## src/rtl/alu_sequencer_if.sv

```systemverilog
// -----------------------------------------------------------------------------
// alu_sequencer_if
// Bundles the three handshakes of the ALU issue controller:
//   - instruction side : InstrValid / InstrReady / Instr / OpA / OpB
//   - ALU side         : AluA / AluB / AluOp out, AluResult / AluCarry in
//   - result side      : ResultValid / ResultReady / Result / Flags {Z,N,C}
//   - status           : Busy
// Modports:
//   master - the sequencer (alu_sequencer)
//   slave  - the surrounding decode / ALU / writeback logic
// -----------------------------------------------------------------------------
interface alu_sequencer_if;
  logic        InstrValid;
  logic        InstrReady;
  logic [15:0] Instr;
  logic [15:0] OpA;
  logic [15:0] OpB;

  logic [15:0] AluA;
  logic [15:0] AluB;
  logic [6:0]  AluOp;
  logic [15:0] AluResult;
  logic        AluCarry;

  logic        ResultValid;
  logic        ResultReady;
  logic [15:0] Result;
  logic [2:0]  Flags;

  logic        Busy;

  modport master (
    input  InstrValid, Instr, OpA, OpB, AluResult, AluCarry, ResultReady,
    output InstrReady, AluA, AluB, AluOp, ResultValid, Result, Flags, Busy
  );

  modport slave (
    output InstrValid, Instr, OpA, OpB, AluResult, AluCarry, ResultReady,
    input  InstrReady, AluA, AluB, AluOp, ResultValid, Result, Flags, Busy
  );
endinterface

```

## src/rtl/alu_sequencer.sv

```systemverilog
// -----------------------------------------------------------------------------
// alu_sequencer
// Multi-cycle issue controller for the 16-bit ALU. Accepts an instruction and
// two operands, decodes a one-hot ALU op, runs the ALU once (ADD/SUB/AND/OR/
// NOT) or Instr[3:0] times as a 1-bit shifter (SHL/SHR), and returns the result
// with {Z,N,C} flags on a valid/ready handshake.
//
// Ports:
//   clk  - rising-edge clock
//   rst  - synchronous, active-high reset
//   bus  - alu_sequencer_if.master (instruction, ALU and result handshakes)
//
// Optional feature macro: ALU_SEQ_BYPASS_EN
//   defined   - InstrReady is also asserted in DONE while ResultReady is high,
//               so a result handshake and a new accept can share one edge.
//   undefined - DONE always returns to IDLE first (one idle bubble).
// -----------------------------------------------------------------------------
module alu_sequencer (
  input  logic            clk,
  input  logic            rst,
  alu_sequencer_if.master bus
);

  localparam logic [6:0] OP_NOP = 7'b0000000;
  localparam logic [6:0] OP_ADD = 7'b0000001;
  localparam logic [6:0] OP_SUB = 7'b0000010;
  localparam logic [6:0] OP_AND = 7'b0000100;
  localparam logic [6:0] OP_OR  = 7'b0001000;
  localparam logic [6:0] OP_NOT = 7'b0010000;
  localparam logic [6:0] OP_SHR = 7'b0100000;
  localparam logic [6:0] OP_SHL = 7'b1000000;

  typedef enum logic [1:0] {IDLE, EXEC, SHIFT, DONE} state_t;

  // Priority decode: earlier patterns shadow later ones (e.g. 1000x is SUB
  // before any 100xx logic op is considered).
  function automatic logic [6:0] decode(input logic [15:0] instr);
    if (instr[15:12] == 4'b1000)       return OP_SUB;
    else if (instr[15:11] == 5'b10011) return OP_AND;
    else if (instr[15:11] == 5'b10010) return OP_OR;
    else if (instr[15:11] == 5'b10110) return OP_NOT;
    else if (instr[15:11] == 5'b10101) return OP_SHR;
    else if (instr[15:11] == 5'b10100) return OP_SHL;
    else if (!instr[15] || (instr[15:14] == 2'b11 && instr[13:11] != 3'b111))
                                       return OP_ADD;
    else                               return OP_NOP;
  endfunction

  function automatic logic [2:0] flags_of(input logic [15:0] r, input logic c);
    return {(r == 16'h0000), r[15], c};
  endfunction

  state_t      state;
  logic [15:0] alu_a;        // doubles as the shift working register
  logic [15:0] alu_b;
  logic [6:0]  alu_op;
  logic [15:0] result;
  logic [2:0]  flags;
  logic        result_valid;
  logic        busy;
  logic [3:0]  count;        // shift steps still to perform

  logic [6:0]  dec_op;
  logic [3:0]  dec_shamt;
  logic        dec_shift;
  logic        instr_ready;
  logic        accept;

  assign dec_op    = decode(bus.Instr);
  assign dec_shamt = bus.Instr[3:0];
  assign dec_shift = (dec_op == OP_SHL) || (dec_op == OP_SHR);

`ifdef ALU_SEQ_BYPASS_EN
  // Ready in DONE only when the result leaves on the same edge.
  assign instr_ready = (state == IDLE) || (state == DONE && bus.ResultReady);
`else
  assign instr_ready = (state == IDLE);
`endif

  // An accept in DONE implies ResultReady, so it also completes the result
  // handshake; one accept path serves both IDLE and DONE.
  assign accept = bus.InstrValid && instr_ready;

  always_ff @(posedge clk) begin
    // NOTE: state registers use non-blocking assignments so every branch
    // below reads the pre-edge values regardless of statement order.
    if (rst) begin
      state        <= IDLE;
      alu_a        <= '0;
      alu_b        <= '0;
      alu_op       <= OP_NOP;
      result       <= '0;
      flags        <= '0;
      result_valid <= 1'b0;
      busy         <= 1'b0;
      count        <= '0;
    end else if (accept) begin
      busy  <= 1'b1;
      count <= dec_shamt;
      if (dec_op == OP_NOP || (dec_shift && dec_shamt == 4'd0)) begin
        // Nothing for the ALU to do: pass OpA straight through.
        state        <= DONE;
        alu_a        <= '0;
        alu_b        <= '0;
        alu_op       <= OP_NOP;
        result       <= bus.OpA;
        flags        <= flags_of(bus.OpA, 1'b0);
        result_valid <= 1'b1;
      end else begin
        state        <= dec_shift ? SHIFT : EXEC;
        alu_a        <= bus.OpA;
        alu_b        <= dec_shift ? 16'h0000 : bus.OpB;
        alu_op       <= dec_op;
        result_valid <= 1'b0;
      end
    end else begin
      unique case (state)
        EXEC: begin
          state        <= DONE;
          alu_a        <= '0;
          alu_b        <= '0;
          alu_op       <= OP_NOP;
          result       <= bus.AluResult;
          flags        <= flags_of(bus.AluResult, bus.AluCarry);
          result_valid <= 1'b1;
        end
        SHIFT: begin
          count <= count - 4'd1;
          if (count == 4'd1) begin
            // Last step: the ALU output is the final shifted value and
            // AluCarry is the last bit shifted out.
            state        <= DONE;
            alu_a        <= '0;
            alu_op       <= OP_NOP;
            result       <= bus.AluResult;
            flags        <= flags_of(bus.AluResult, bus.AluCarry);
            result_valid <= 1'b1;
          end else begin
            alu_a <= bus.AluResult;
          end
        end
        DONE: begin
          if (bus.ResultReady) begin
            state        <= IDLE;
            result_valid <= 1'b0;
            busy         <= 1'b0;
          end
        end
        default: ;  // IDLE without InstrValid: hold
      endcase
    end
  end

  assign bus.InstrReady  = instr_ready;
  assign bus.AluA        = alu_a;
  assign bus.AluB        = alu_b;
  assign bus.AluOp       = alu_op;
  assign bus.Result      = result;
  assign bus.Flags       = flags;
  assign bus.ResultValid = result_valid;
  assign bus.Busy        = busy;

endmodule

```

## src/flat_wrapper.sv

```systemverilog
// flat-port wrapper written by rule: the top's interface ports become plain ports
module alu_sequencer_flat 
  (clk, rst, bus_InstrValid, bus_Instr, bus_OpA, bus_OpB, bus_AluResult, bus_AluCarry, bus_ResultReady, bus_InstrReady, bus_AluA, bus_AluB, bus_AluOp, bus_ResultValid, bus_Result, bus_Flags, bus_Busy);
  alu_sequencer_if bus_i ();
  input  logic clk;
  input  logic rst;
  input wire logic [$bits(bus_i.InstrValid)-1:0] bus_InstrValid;
  input wire logic [$bits(bus_i.Instr)-1:0] bus_Instr;
  input wire logic [$bits(bus_i.OpA)-1:0] bus_OpA;
  input wire logic [$bits(bus_i.OpB)-1:0] bus_OpB;
  input wire logic [$bits(bus_i.AluResult)-1:0] bus_AluResult;
  input wire logic [$bits(bus_i.AluCarry)-1:0] bus_AluCarry;
  input wire logic [$bits(bus_i.ResultReady)-1:0] bus_ResultReady;
  output wire logic [$bits(bus_i.InstrReady)-1:0] bus_InstrReady;
  output wire logic [$bits(bus_i.AluA)-1:0] bus_AluA;
  output wire logic [$bits(bus_i.AluB)-1:0] bus_AluB;
  output wire logic [$bits(bus_i.AluOp)-1:0] bus_AluOp;
  output wire logic [$bits(bus_i.ResultValid)-1:0] bus_ResultValid;
  output wire logic [$bits(bus_i.Result)-1:0] bus_Result;
  output wire logic [$bits(bus_i.Flags)-1:0] bus_Flags;
  output wire logic [$bits(bus_i.Busy)-1:0] bus_Busy;
  assign bus_i.InstrValid = bus_InstrValid;
  assign bus_i.Instr = bus_Instr;
  assign bus_i.OpA = bus_OpA;
  assign bus_i.OpB = bus_OpB;
  assign bus_i.AluResult = bus_AluResult;
  assign bus_i.AluCarry = bus_AluCarry;
  assign bus_i.ResultReady = bus_ResultReady;
  assign bus_InstrReady = bus_i.InstrReady;
  assign bus_AluA = bus_i.AluA;
  assign bus_AluB = bus_i.AluB;
  assign bus_AluOp = bus_i.AluOp;
  assign bus_ResultValid = bus_i.ResultValid;
  assign bus_Result = bus_i.Result;
  assign bus_Flags = bus_i.Flags;
  assign bus_Busy = bus_i.Busy;
  alu_sequencer u_core (.clk(clk), .rst(rst), .bus(bus_i));
endmodule
```

## config.mk

```make
export PLATFORM = asap7
export DESIGN_NAME = alu_sequencer_flat
export DESIGN_NICKNAME = d
export VERILOG_FILES = /design/src/rtl/alu_sequencer_if.sv /design/src/rtl/alu_sequencer.sv /design/src/flat_wrapper.sv
export SDC_FILE = /design/constraint.sdc
export NUM_CORES = 1
export LEC_CHECK = 0
export BUFFER_PORTS_ARGS = -buffer_cell BUFx2_ASAP7_75t_R
export CAP_MARGIN = 20
export CORE_ASPECT_RATIO = 0.6
export CORE_MARGIN = 3
export CORE_UTILIZATION = 51
export CORNER = TC
export DETAILED_ROUTE_END_ITERATION = 6
export GPL_ROUTABILITY_DRIVEN = 0
export GPL_TIMING_DRIVEN = 0
export PLACE_DENSITY = 0.83
export REMOVE_ABC_BUFFERS = 1
export SLEW_MARGIN = 20
export SYNTH_ARGS = -nofsm -noshare
export SYNTH_HDL_FRONTEND = slang
export SYNTH_SLANG_ARGS = --single-unit
```

## constraint.sdc

```tcl
# times in ps, capacitances in fF
create_clock -name clk -period 370 [get_ports clk]
set_clock_uncertainty 15 [all_clocks]
set_input_delay 55.5 -clock clk [delete_from_list [all_inputs] [get_ports clk]]
set_output_delay 55.5 -clock clk [all_outputs]
set_load 0.5 [all_outputs]
```

==> results of run 1 <==
==> synth_stat cells, drive strengths merged <==
cell type and instances:
OA21 11, AO32 17, OR2 5, DFFHQN 65, OR4 11, NOR2 6
AND4 20, BUF 26, OR5 3, AND3 6, OAI22 4, AOI21 6
AND2 19, AO221 16, INV 72, OR3 3, OA211 17, AOI211 17
OAI21 3, NAND2 39, AO21 6, AND5 1
==> how the worst max path moves through the flow <==
stage / startpoint / endpoint
global route: u_core.state[0]$_SDFFE_PP0P_ / u_core.bus.Flags[0]$_SDFFE_PP0P_
detailed placement: bus_Instr[12] / u_core.bus.Flags[0]$_SDFFE_PP0P_
global placement: bus_InstrValid / u_core.bus.Flags[0]$_SDFFE_PP0P_
finish: u_core.state[0]$_SDFFE_PP0P_ / u_core.bus.Flags[0]$_SDFFE_PP0P_
CTS: u_core.state[0]$_SDFFE_PP0P_ / u_core.bus.Flags[0]$_SDFFE_PP0P_
floorplan: u_core.state[0]$_SDFFE_PP0P_ / u_core.bus.Flags[0]$_SDFFE_PP0P_
==> cell families after synthesis <==
kind of cell,share of synthesized area
and+or+nand+nor,0.222
buffers and inverters,0.113
AOI/OAI and AO/OA,0.265
DFF,0.400
==> metrics by stage <==
stage	cells	instance area [um2]	util	power, mW	setup TNS [ps]
3_3_place_gp	521	55.6	0.640	0.460	-4276
5_1_grt	545	58.7	0.677	0.646	0
6_report	545	58.7	0.677	0.625	0
2_1_floorplan	347	45.2	-	0.393	-1645
4_1_cts	543	58.4	0.673	0.627	0
3_5_place_dp	526	56.3	0.649	0.466	-940
==> layer usage <==
layer	routed length [um]	vias up
M4	273	114
M7	0	-
M1	-	1539
M3	514	393
M6	0	0
M5	179	0
M2	448	2037
==> worst max-delay path: stages (launching register included) <==
cell	delay (ps)
DFFHQNx1	76
AND3x1	56
BUFx6f	33
OAI21x1	60
NAND2x2	33
BUFx6f	30
AO32x1	29
==> registers in the layout, summed over array words and instances (netlist names) <==
| register | cells |
|---|---|
| u_core.bus.Result | 15 |
| u_core.bus.Flags | 3 |
| u_core.bus.AluA | 16 |
| u_core.bus.AluB | 16 |
| u_core.count | 4 |
| u_core.bus.AluOp | 7 |
| u_core.state | 2 |
| u_core.bus.ResultValid | 1 |
| u_core.bus.Busy | 1 |
==> repair_timing <==
action | CTS | global route
endpoints found under the setup margin | 18 | 0
resized for setup | 0 | 0
setup buffers | 2 | 0
==> area by class of cell <==
cell class,instances,area (um2)
multi-input cells,210,23.1
flip-flops and latches,65,19.0
clock buffers,15,1.88
fillers,470,28.1
repair buffers,131,10.1
well taps,52,1.52
inverters,72,3.16
==> power by group through the flow <==
stage	logic, mW	registers (mW)	clock network, mW
2_1_floorplan	0.120	0.273	0
3_3_place_gp	0.186	0.274	0
3_5_place_dp	0.191	0.275	0
4_1_cts	0.196	0.266	0.165
5_1_grt	0.207	0.267	0.172
6_report	0.195	0.266	0.164
==> results.cfg, run 1 <==
[global_routing]
grt_max_degree = 42
grt_pass1_vias = 3705
grt_remaining_overflow = 0
gr-usage-m2 = 0.131
grt_pass1_wl_mm = 2.09
grt.m3_usage = 0.101
gr-usage-m4 = 0.0559
grt.busiest_layer = M2
grt_usage = 0.0676

[floorplanning]
die_x_um = 18.4
die_height_um = 13.5
die-area_um2 = 248
placementRows = 26
initial_core_util = 0.546
num_io_pins = 130
design.core.area_um2 = 86.8

[detailed_routing]
drt-total-wl_mm = 1.42
dr.pass1.iters = 4
drtIter0Drc = 153
drc = 0
antenna_left = 0
vias_per_cell = 7.49
post_drt_wl_per_cell_um = 2.60
num_vias = 4083

[min_path]
holdCritStartpoint = bus_Instr[11]
hold_path_end = u_core.bus.AluOp[3]$_SDFFE_PP0P_
hold_class = in2reg
holdPathStages = 3

[sta]
fin_ws_ps = 9.15
setup_viol = 0
worstMarginPinSlew_ps = 169
max_clock_freq_mhz = 2770
slew_violations = 0
post-route-min-period_ps = 361
max_slew_margin = 0.473
holdWs_ps = 8.92
finalHoldViolations = 0
rsz0062_at_grt = no
fin_crit_sh = 0.975

[synth]
ys_types = 27
ys_ff_latch = 65
avgSynthCellArea_um2 = 0.127
yosysTopAreaCellShare = 0.400
yosys.area.top_type = DFFHQNx1
synth_seq_area_share = 0.400
synth_area_um2 = 47.4
post_synth_main_area_contributors = DFFHQNx1 40%, NAND2x1 7.0%, INVx1 6.6%
yosys_warnings = 1
synthCells = 373

[clock_tree]
cts_buffer_depth = 2
clk_latency_ps = 61
root_buffer = BUFx4
numCtsBuffers = 9
postCtsHoldBufs = 0
cts.sinks = 65
clk_pin_slew_ps = 21
htree_num_levels = 3
cts_tree = built

[outcome]
outcome = completed

[worst_setup_path]
crit_path_start_kind = flop
endpoint_kind = flop
r2r_cells = 6
worst_ep_required_time_ps = 406
worstPathMaxFanout = 19
arrival_ps = 396
path_class = reg2reg
crit-reg2reg-launch = u_core.state[0]$_SDFFE_PP0P_
reg2reg_slack_ps = 9
r2r-end = u_core.bus.Flags[0]$_SDFFE_PP0P_

[power]
internal_power_mw = 0.437
power_density_nw_per_um2 = 10600
vdd_drop_max_mv = 2.64
switching_share = 0.301
seqPwrFrac = 0.426
p_clk_frac = 0.262
p_leak_nw = 49.1
power_switching_mw = 0.188
power_frac_comb = 0.312

[cells_and_area]
area_growth_pct = 23.9
drive_gt1_frac = 0.406
layout_common_cells = 122 x BUFx2, 71 x INVx1, 65 x DFFHQNx1
n_antenna_cell = 0
nets = 558
final_common_cell = BUFx2

[placed_design]
hpwl_mm = 1.12
post-place-ws_ps = -54.3
io_buffers = 122

[run]
maxCapViolCount = 0
Power figures use the tool's default switching activity.
==> inputs of run 2 (changes only) <==
- BUFFER_PORTS_ARGS: -buffer_cell BUFx2_ASAP7_75t_R -> -buffer_cell BUFx3_ASAP7_75t_R
==> results.cfg, run 2 (synthesis results as in run 1) <==
[detailed_routing]
drt-total-wl_mm = 1.47
post_drt_wl_per_cell_um = 2.67
m2_length_um = 482
wl_m3_um = 548
dr.pass1.iters = 4
num_vias = 4155
route.m4.wl_um = 254
vias_per_cell = 7.55
drtIter0Drc = 129
drc = 0
antenna_left = 0

[power]
power_density_nw_per_um2 = 10400
power_switching_mw = 0.192
internal_power_mw = 0.440
vdd_drop_max_mv = 2.87
seqPwrFrac = 0.422
p_leak_nw = 54.7
p_clk_frac = 0.241
power_frac_comb = 0.337
switching_share = 0.304

[worst_setup_path]
path_class = reg2reg
cpMostUsedCell = OA21x2
arrival_ps = 399
worst_path_max_delay_cell = DFFHQNx1
cp_cell_sequence = NAND2x1, OA21x2, OA21x2, NAND2x2, BUFx6f, AO32x1
worstPathMaxFanout = 26
endpoint_kind = flop
worst_ep_required_time_ps = 414
cp_slowest_stage_delay_ps = 76
crit_path_start_kind = flop

[min_path]
hold_class = in2reg

[sta]
max_slew_margin = 0.604
fin_ws_ps = 14.3
slew_violations = 0
worstMarginPinSlew_ps = 127
fin_crit_sh = 0.961
post-route-min-period_ps = 356
max_clock_freq_mhz = 2810
setup_viol = 0
holdWs_ps = 6.37
finalHoldViolations = 0
rsz0062_at_grt = no

[outcome]
outcome = completed

[global_routing]
grt_usage = 0.0693
grt_remaining_overflow = 0
grt_pass1_wl_mm = 2.14
grt_pass1_vias = 3721
grt_max_degree = 42

[cells_and_area]
final_common_cell = BUFx3
fin_area_um2 = 60.8
drive_gt1_frac = 0.414
layout_common_cells = 126 x BUFx3, 71 x INVx1, 65 x DFFHQNx1
fillers = 451
nets = 562
area_growth_pct = 28.3
n_antenna_cell = 0

[floorplanning]
num_io_pins = 130
die_height_um = 13.5
design.core.area_um2 = 86.8
die-area_um2 = 248
die_x_um = 18.4
initial_core_util = 0.546
placementRows = 26

[clock_tree]
htree_num_levels = 3
numCtsBuffers = 9
postCtsHoldBufs = 0
clk_latency_ps = 61
root_buffer = BUFx4
cts_buffer_depth = 2
clk_pin_slew_ps = 21
cts_tree = built
cts.sinks = 65

[placed_design]
post-place-ws_ps = -47.9
post_dp_cell_area_um2 = 58.1
hpwl_mm = 1.15
io_buffers = 122

[run]
maxCapViolCount = 0
==> run 2: cell types whose count changed in the layout (fill, tap and decap cells not counted) <==
cell / change
BUFx6f: +1
BUFx4f: -2
AND3x2: +1
AND3x1: -1
BUFx3: +125
INVx3: +1
BUFx2: -119
BUFx10: -1
==> run 2: stage by stage <==
step            util  power [mW]  TNS (ps)  cells
6_report       0.700       0.632         0    550
4_1_cts        0.692       0.630         0    544
3_5_place_dp   0.669       0.480      -707    526
3_3_place_gp   0.661       0.474     -4321    521
5_1_grt        0.700       0.653         0    550
2_1_floorplan      -       0.393     -1645    347
==> run 2: cell type report <==
class | instances | area (um2) | share of cell area
clock inverter | 1 | 0.0729 | 0.00120
inverter | 72 | 3.16 | 0.0521
clock buffer | 15 | 1.66 | 0.0273
timing repair buffer | 135 | 12.3 | 0.203
sequential | 65 | 19.0 | 0.312
multi-input combinational | 210 | 23.1 | 0.380
tap | 52 | 1.52 | 0.0249
==> run 2: path summary, 6_finish.rpt <==
check | from | end | slack (ps) | cells after the start
worst max register to register | u_core.state[0]$_SDFFE_PP0P_ | u_core.bus.Flags[0]$_SDFFE_PP0P_ | 14 | 6
worst min-delay path | bus_Instr[11] | u_core.bus.AluOp[3]$_SDFFE_PP0P_ | 6 | 3
worst min register to register | u_core.bus.Busy$_SDFFE_PP0P_ | u_core.bus.Busy$_SDFFE_PP0P_ | 38 | 1
worst max-delay path | u_core.state[0]$_SDFFE_PP0P_ | u_core.bus.Flags[0]$_SDFFE_PP0P_ | 14 | 6
==> run 2: power by group through the flow <==
stage	clock (mW)	sequential, mW	combinational (mW)
after global routing	0.161	0.268	0.225
after floorplan	0	0.273	0.120
after detailed placement	0	0.275	0.205
final	0.152	0.266	0.213
after CTS	0.153	0.266	0.210
after global placement	0	0.274	0.200
==> run 2: what timing repair did <==
item	4_1_cts	5_1_grt
hold endpoints to repair	0	0
gates resized for setup	1	0
gates cloned	0	0
endpoints found under the setup margin	19	1
pin swaps	1	0
setup buffers	2	4
==> run 2: critical path, delay by kind of cell, from the launching register on <==
family          cells  cell delay [ps]
flops               1               76
compound gates      3              163
buf+inv             1               28
simple gates        2               58
==> run 2: metal layers <==
layer  track usage  vias to the layer above  part of all wire
M5          0.0509                        0              0.12
M1               -                     1548                 -
M2           0.134                     2125              0.33
M7               0                        -                 0
M6               0                        0                 0
M3           0.106                      369              0.37
M4          0.0562                      113              0.17
==> inputs of run 3 (changes only) <==
- CORE_ASPECT_RATIO: 0.6 -> default
==> results.cfg, run 3 (synthesis results as in run 1) <==
[clock_tree]
clk_latency_ps = 63
root_buffer = BUFx2
cts_tree = built
numCtsBuffers = 9
htree_num_levels = 3
clk_pin_slew_ps = 31
cts_buffer_depth = 2
cts.sinks = 65

[floorplanning]
die_height_um = 15.6
placementRows = 34
num_io_pins = 130
die-area_um2 = 245
initial_core_util = 0.537
design.core.area_um2 = 88.2
die_x_um = 15.6

[detailed_routing]
drtIter0Drc = 86
drc = 0
post_drt_wl_per_cell_um = 2.42
num_vias = 4022
drt-total-wl_mm = 1.37
dr.pass1.iters = 4
vias_per_cell = 7.11
antenna_left = 0

[worst_setup_path]
arrival_ps = 397
worst_ep_required_time_ps = 415
worstPathMaxFanout = 26
crit_path_start_kind = flop
crit-reg2reg-launch = u_core.state[0]$_SDFFE_PP0P_
worstSetupStartpoint = u_core.state[0]$_SDFFE_PP0P_
path_class = reg2reg
endpoint_kind = flop

[global_routing]
grt_remaining_overflow = 0
grt_max_degree = 42
grt.busiest_layer = M2
gr-usage-m4 = 0.0436
grt_pass1_wl_mm = 2.01
grt.m3_usage = 0.111
gr-usage-m2 = 0.129
grt_usage = 0.0650
grt_pass1_vias = 3657

[cells_and_area]
nets = 562
drive_gt1_frac = 0.412
final_common_cell = BUFx3
n_antenna_cell = 0
area_growth_pct = 28.3
layout_common_cells = 123 x BUFx3, 71 x INVx1, 65 x DFFHQNx1
fin_area_um2 = 60.8

[power]
power_switching_mw = 0.189
power_frac_comb = 0.345
p_leak_nw = 53.8
seqPwrFrac = 0.440
p_clk_frac = 0.214
internal_power_mw = 0.413
vdd_drop_max_mv = 3.00
switching_share = 0.314
power_density_nw_per_um2 = 9910

[sta]
holdWs_ps = 6.28
fin_ws_ps = 17.0
setup_viol = 0
rsz0062_at_grt = no
max_clock_freq_mhz = 2830
max_slew_margin = 0.476
fin_crit_sh = 0.954
finalHoldViolations = 0
post-route-min-period_ps = 353
slew_violations = 0
worstMarginPinSlew_ps = 168

[run]
maxCapViolCount = 0

[outcome]
outcome = completed

[placed_design]
io_buffers = 122
post-place-ws_ps = -45.8
hpwl_mm = 1.06
post_dp_cell_area_um2 = 58.6

[min_path]
hold_class = in2reg
holdCritStartpoint = bus_Instr[15]
run 3: cell types whose count changed in the layout (fill, tap and decap cells not counted), moves of 2 or more:
cell / previous run / this run
BUFx4f: 1 / 3
BUFx3: 126 / 123
BUFx4: 9 / 0
BUFx2: 3 / 15
run 3: final timing paths:
| path | cells after the start | slack, ps | endpoint |
|---|---|---|---|
| worst max-delay path | 6 | 17 | u_core.bus.Flags[0]$_SDFFE_PP0P_ |
| worst min-delay path | 3 | 6 | u_core.bus.AluOp[0]$_SDFFE_PP0P_ |
| worst min register to register | 1 | 38 | u_core.bus.Busy$_SDFFE_PP0P_ |
| worst max register to register | 6 | 17 | u_core.bus.Flags[0]$_SDFFE_PP0P_ |
run 3: layout make-up:
class,count,area [um2]
clock inverter,1,0.0729
fill,478,27.4
timing repair buffer,135,12.2
sequential,65,19.0
clock buffer,15,1.36
inverter,72,3.16
multi-input combinational,210,23.1
tap,68,1.98
run 3: worst max-delay path: stages (launching register included):
cell	delay [ps]
DFFHQNx1	78
NAND2x1	37
OA21x2	54
OA21x2	72
NAND2x2	19
BUFx6f	31
AO32x1	35
run 3: repair_timing:
item / in CTS / in global routing
setup buffers: 2 / 0
setup endpoints to repair: 18 / 0
hold endpoints to repair: 0 / 4
resized for setup: 0 / 0
hold buffers: 0 / 4
run 3: metal layers:
layer	vias up	routed length [um]
M1	1548	-
M2	2064	465
M3	333	555
M4	75	222
M5	2	126
M6	0	0
M7	-	0
run 3: power by group through the flow:
stage          combinational (mW)  clock [mW]  sequential, mW
2_1_floorplan               0.120           0           0.273
3_3_place_gp                0.200           0           0.274
3_5_place_dp                0.204           0           0.275
4_1_cts                     0.209       0.130           0.265
5_1_grt                     0.220       0.136           0.267
6_report                    0.208       0.129           0.265
run 3: per-stage QoR:
step | power [mW] | instances | util | TNS (ps)
finish | 0.603 | 566 | 0.689 | 0
global route | 0.623 | 566 | 0.689 | 0
CTS | 0.604 | 560 | 0.683 | 0
detailed placement | 0.479 | 542 | 0.664 | -652
global placement | 0.474 | 537 | 0.655 | -4360
floorplan | 0.393 | 347 | - | -1645
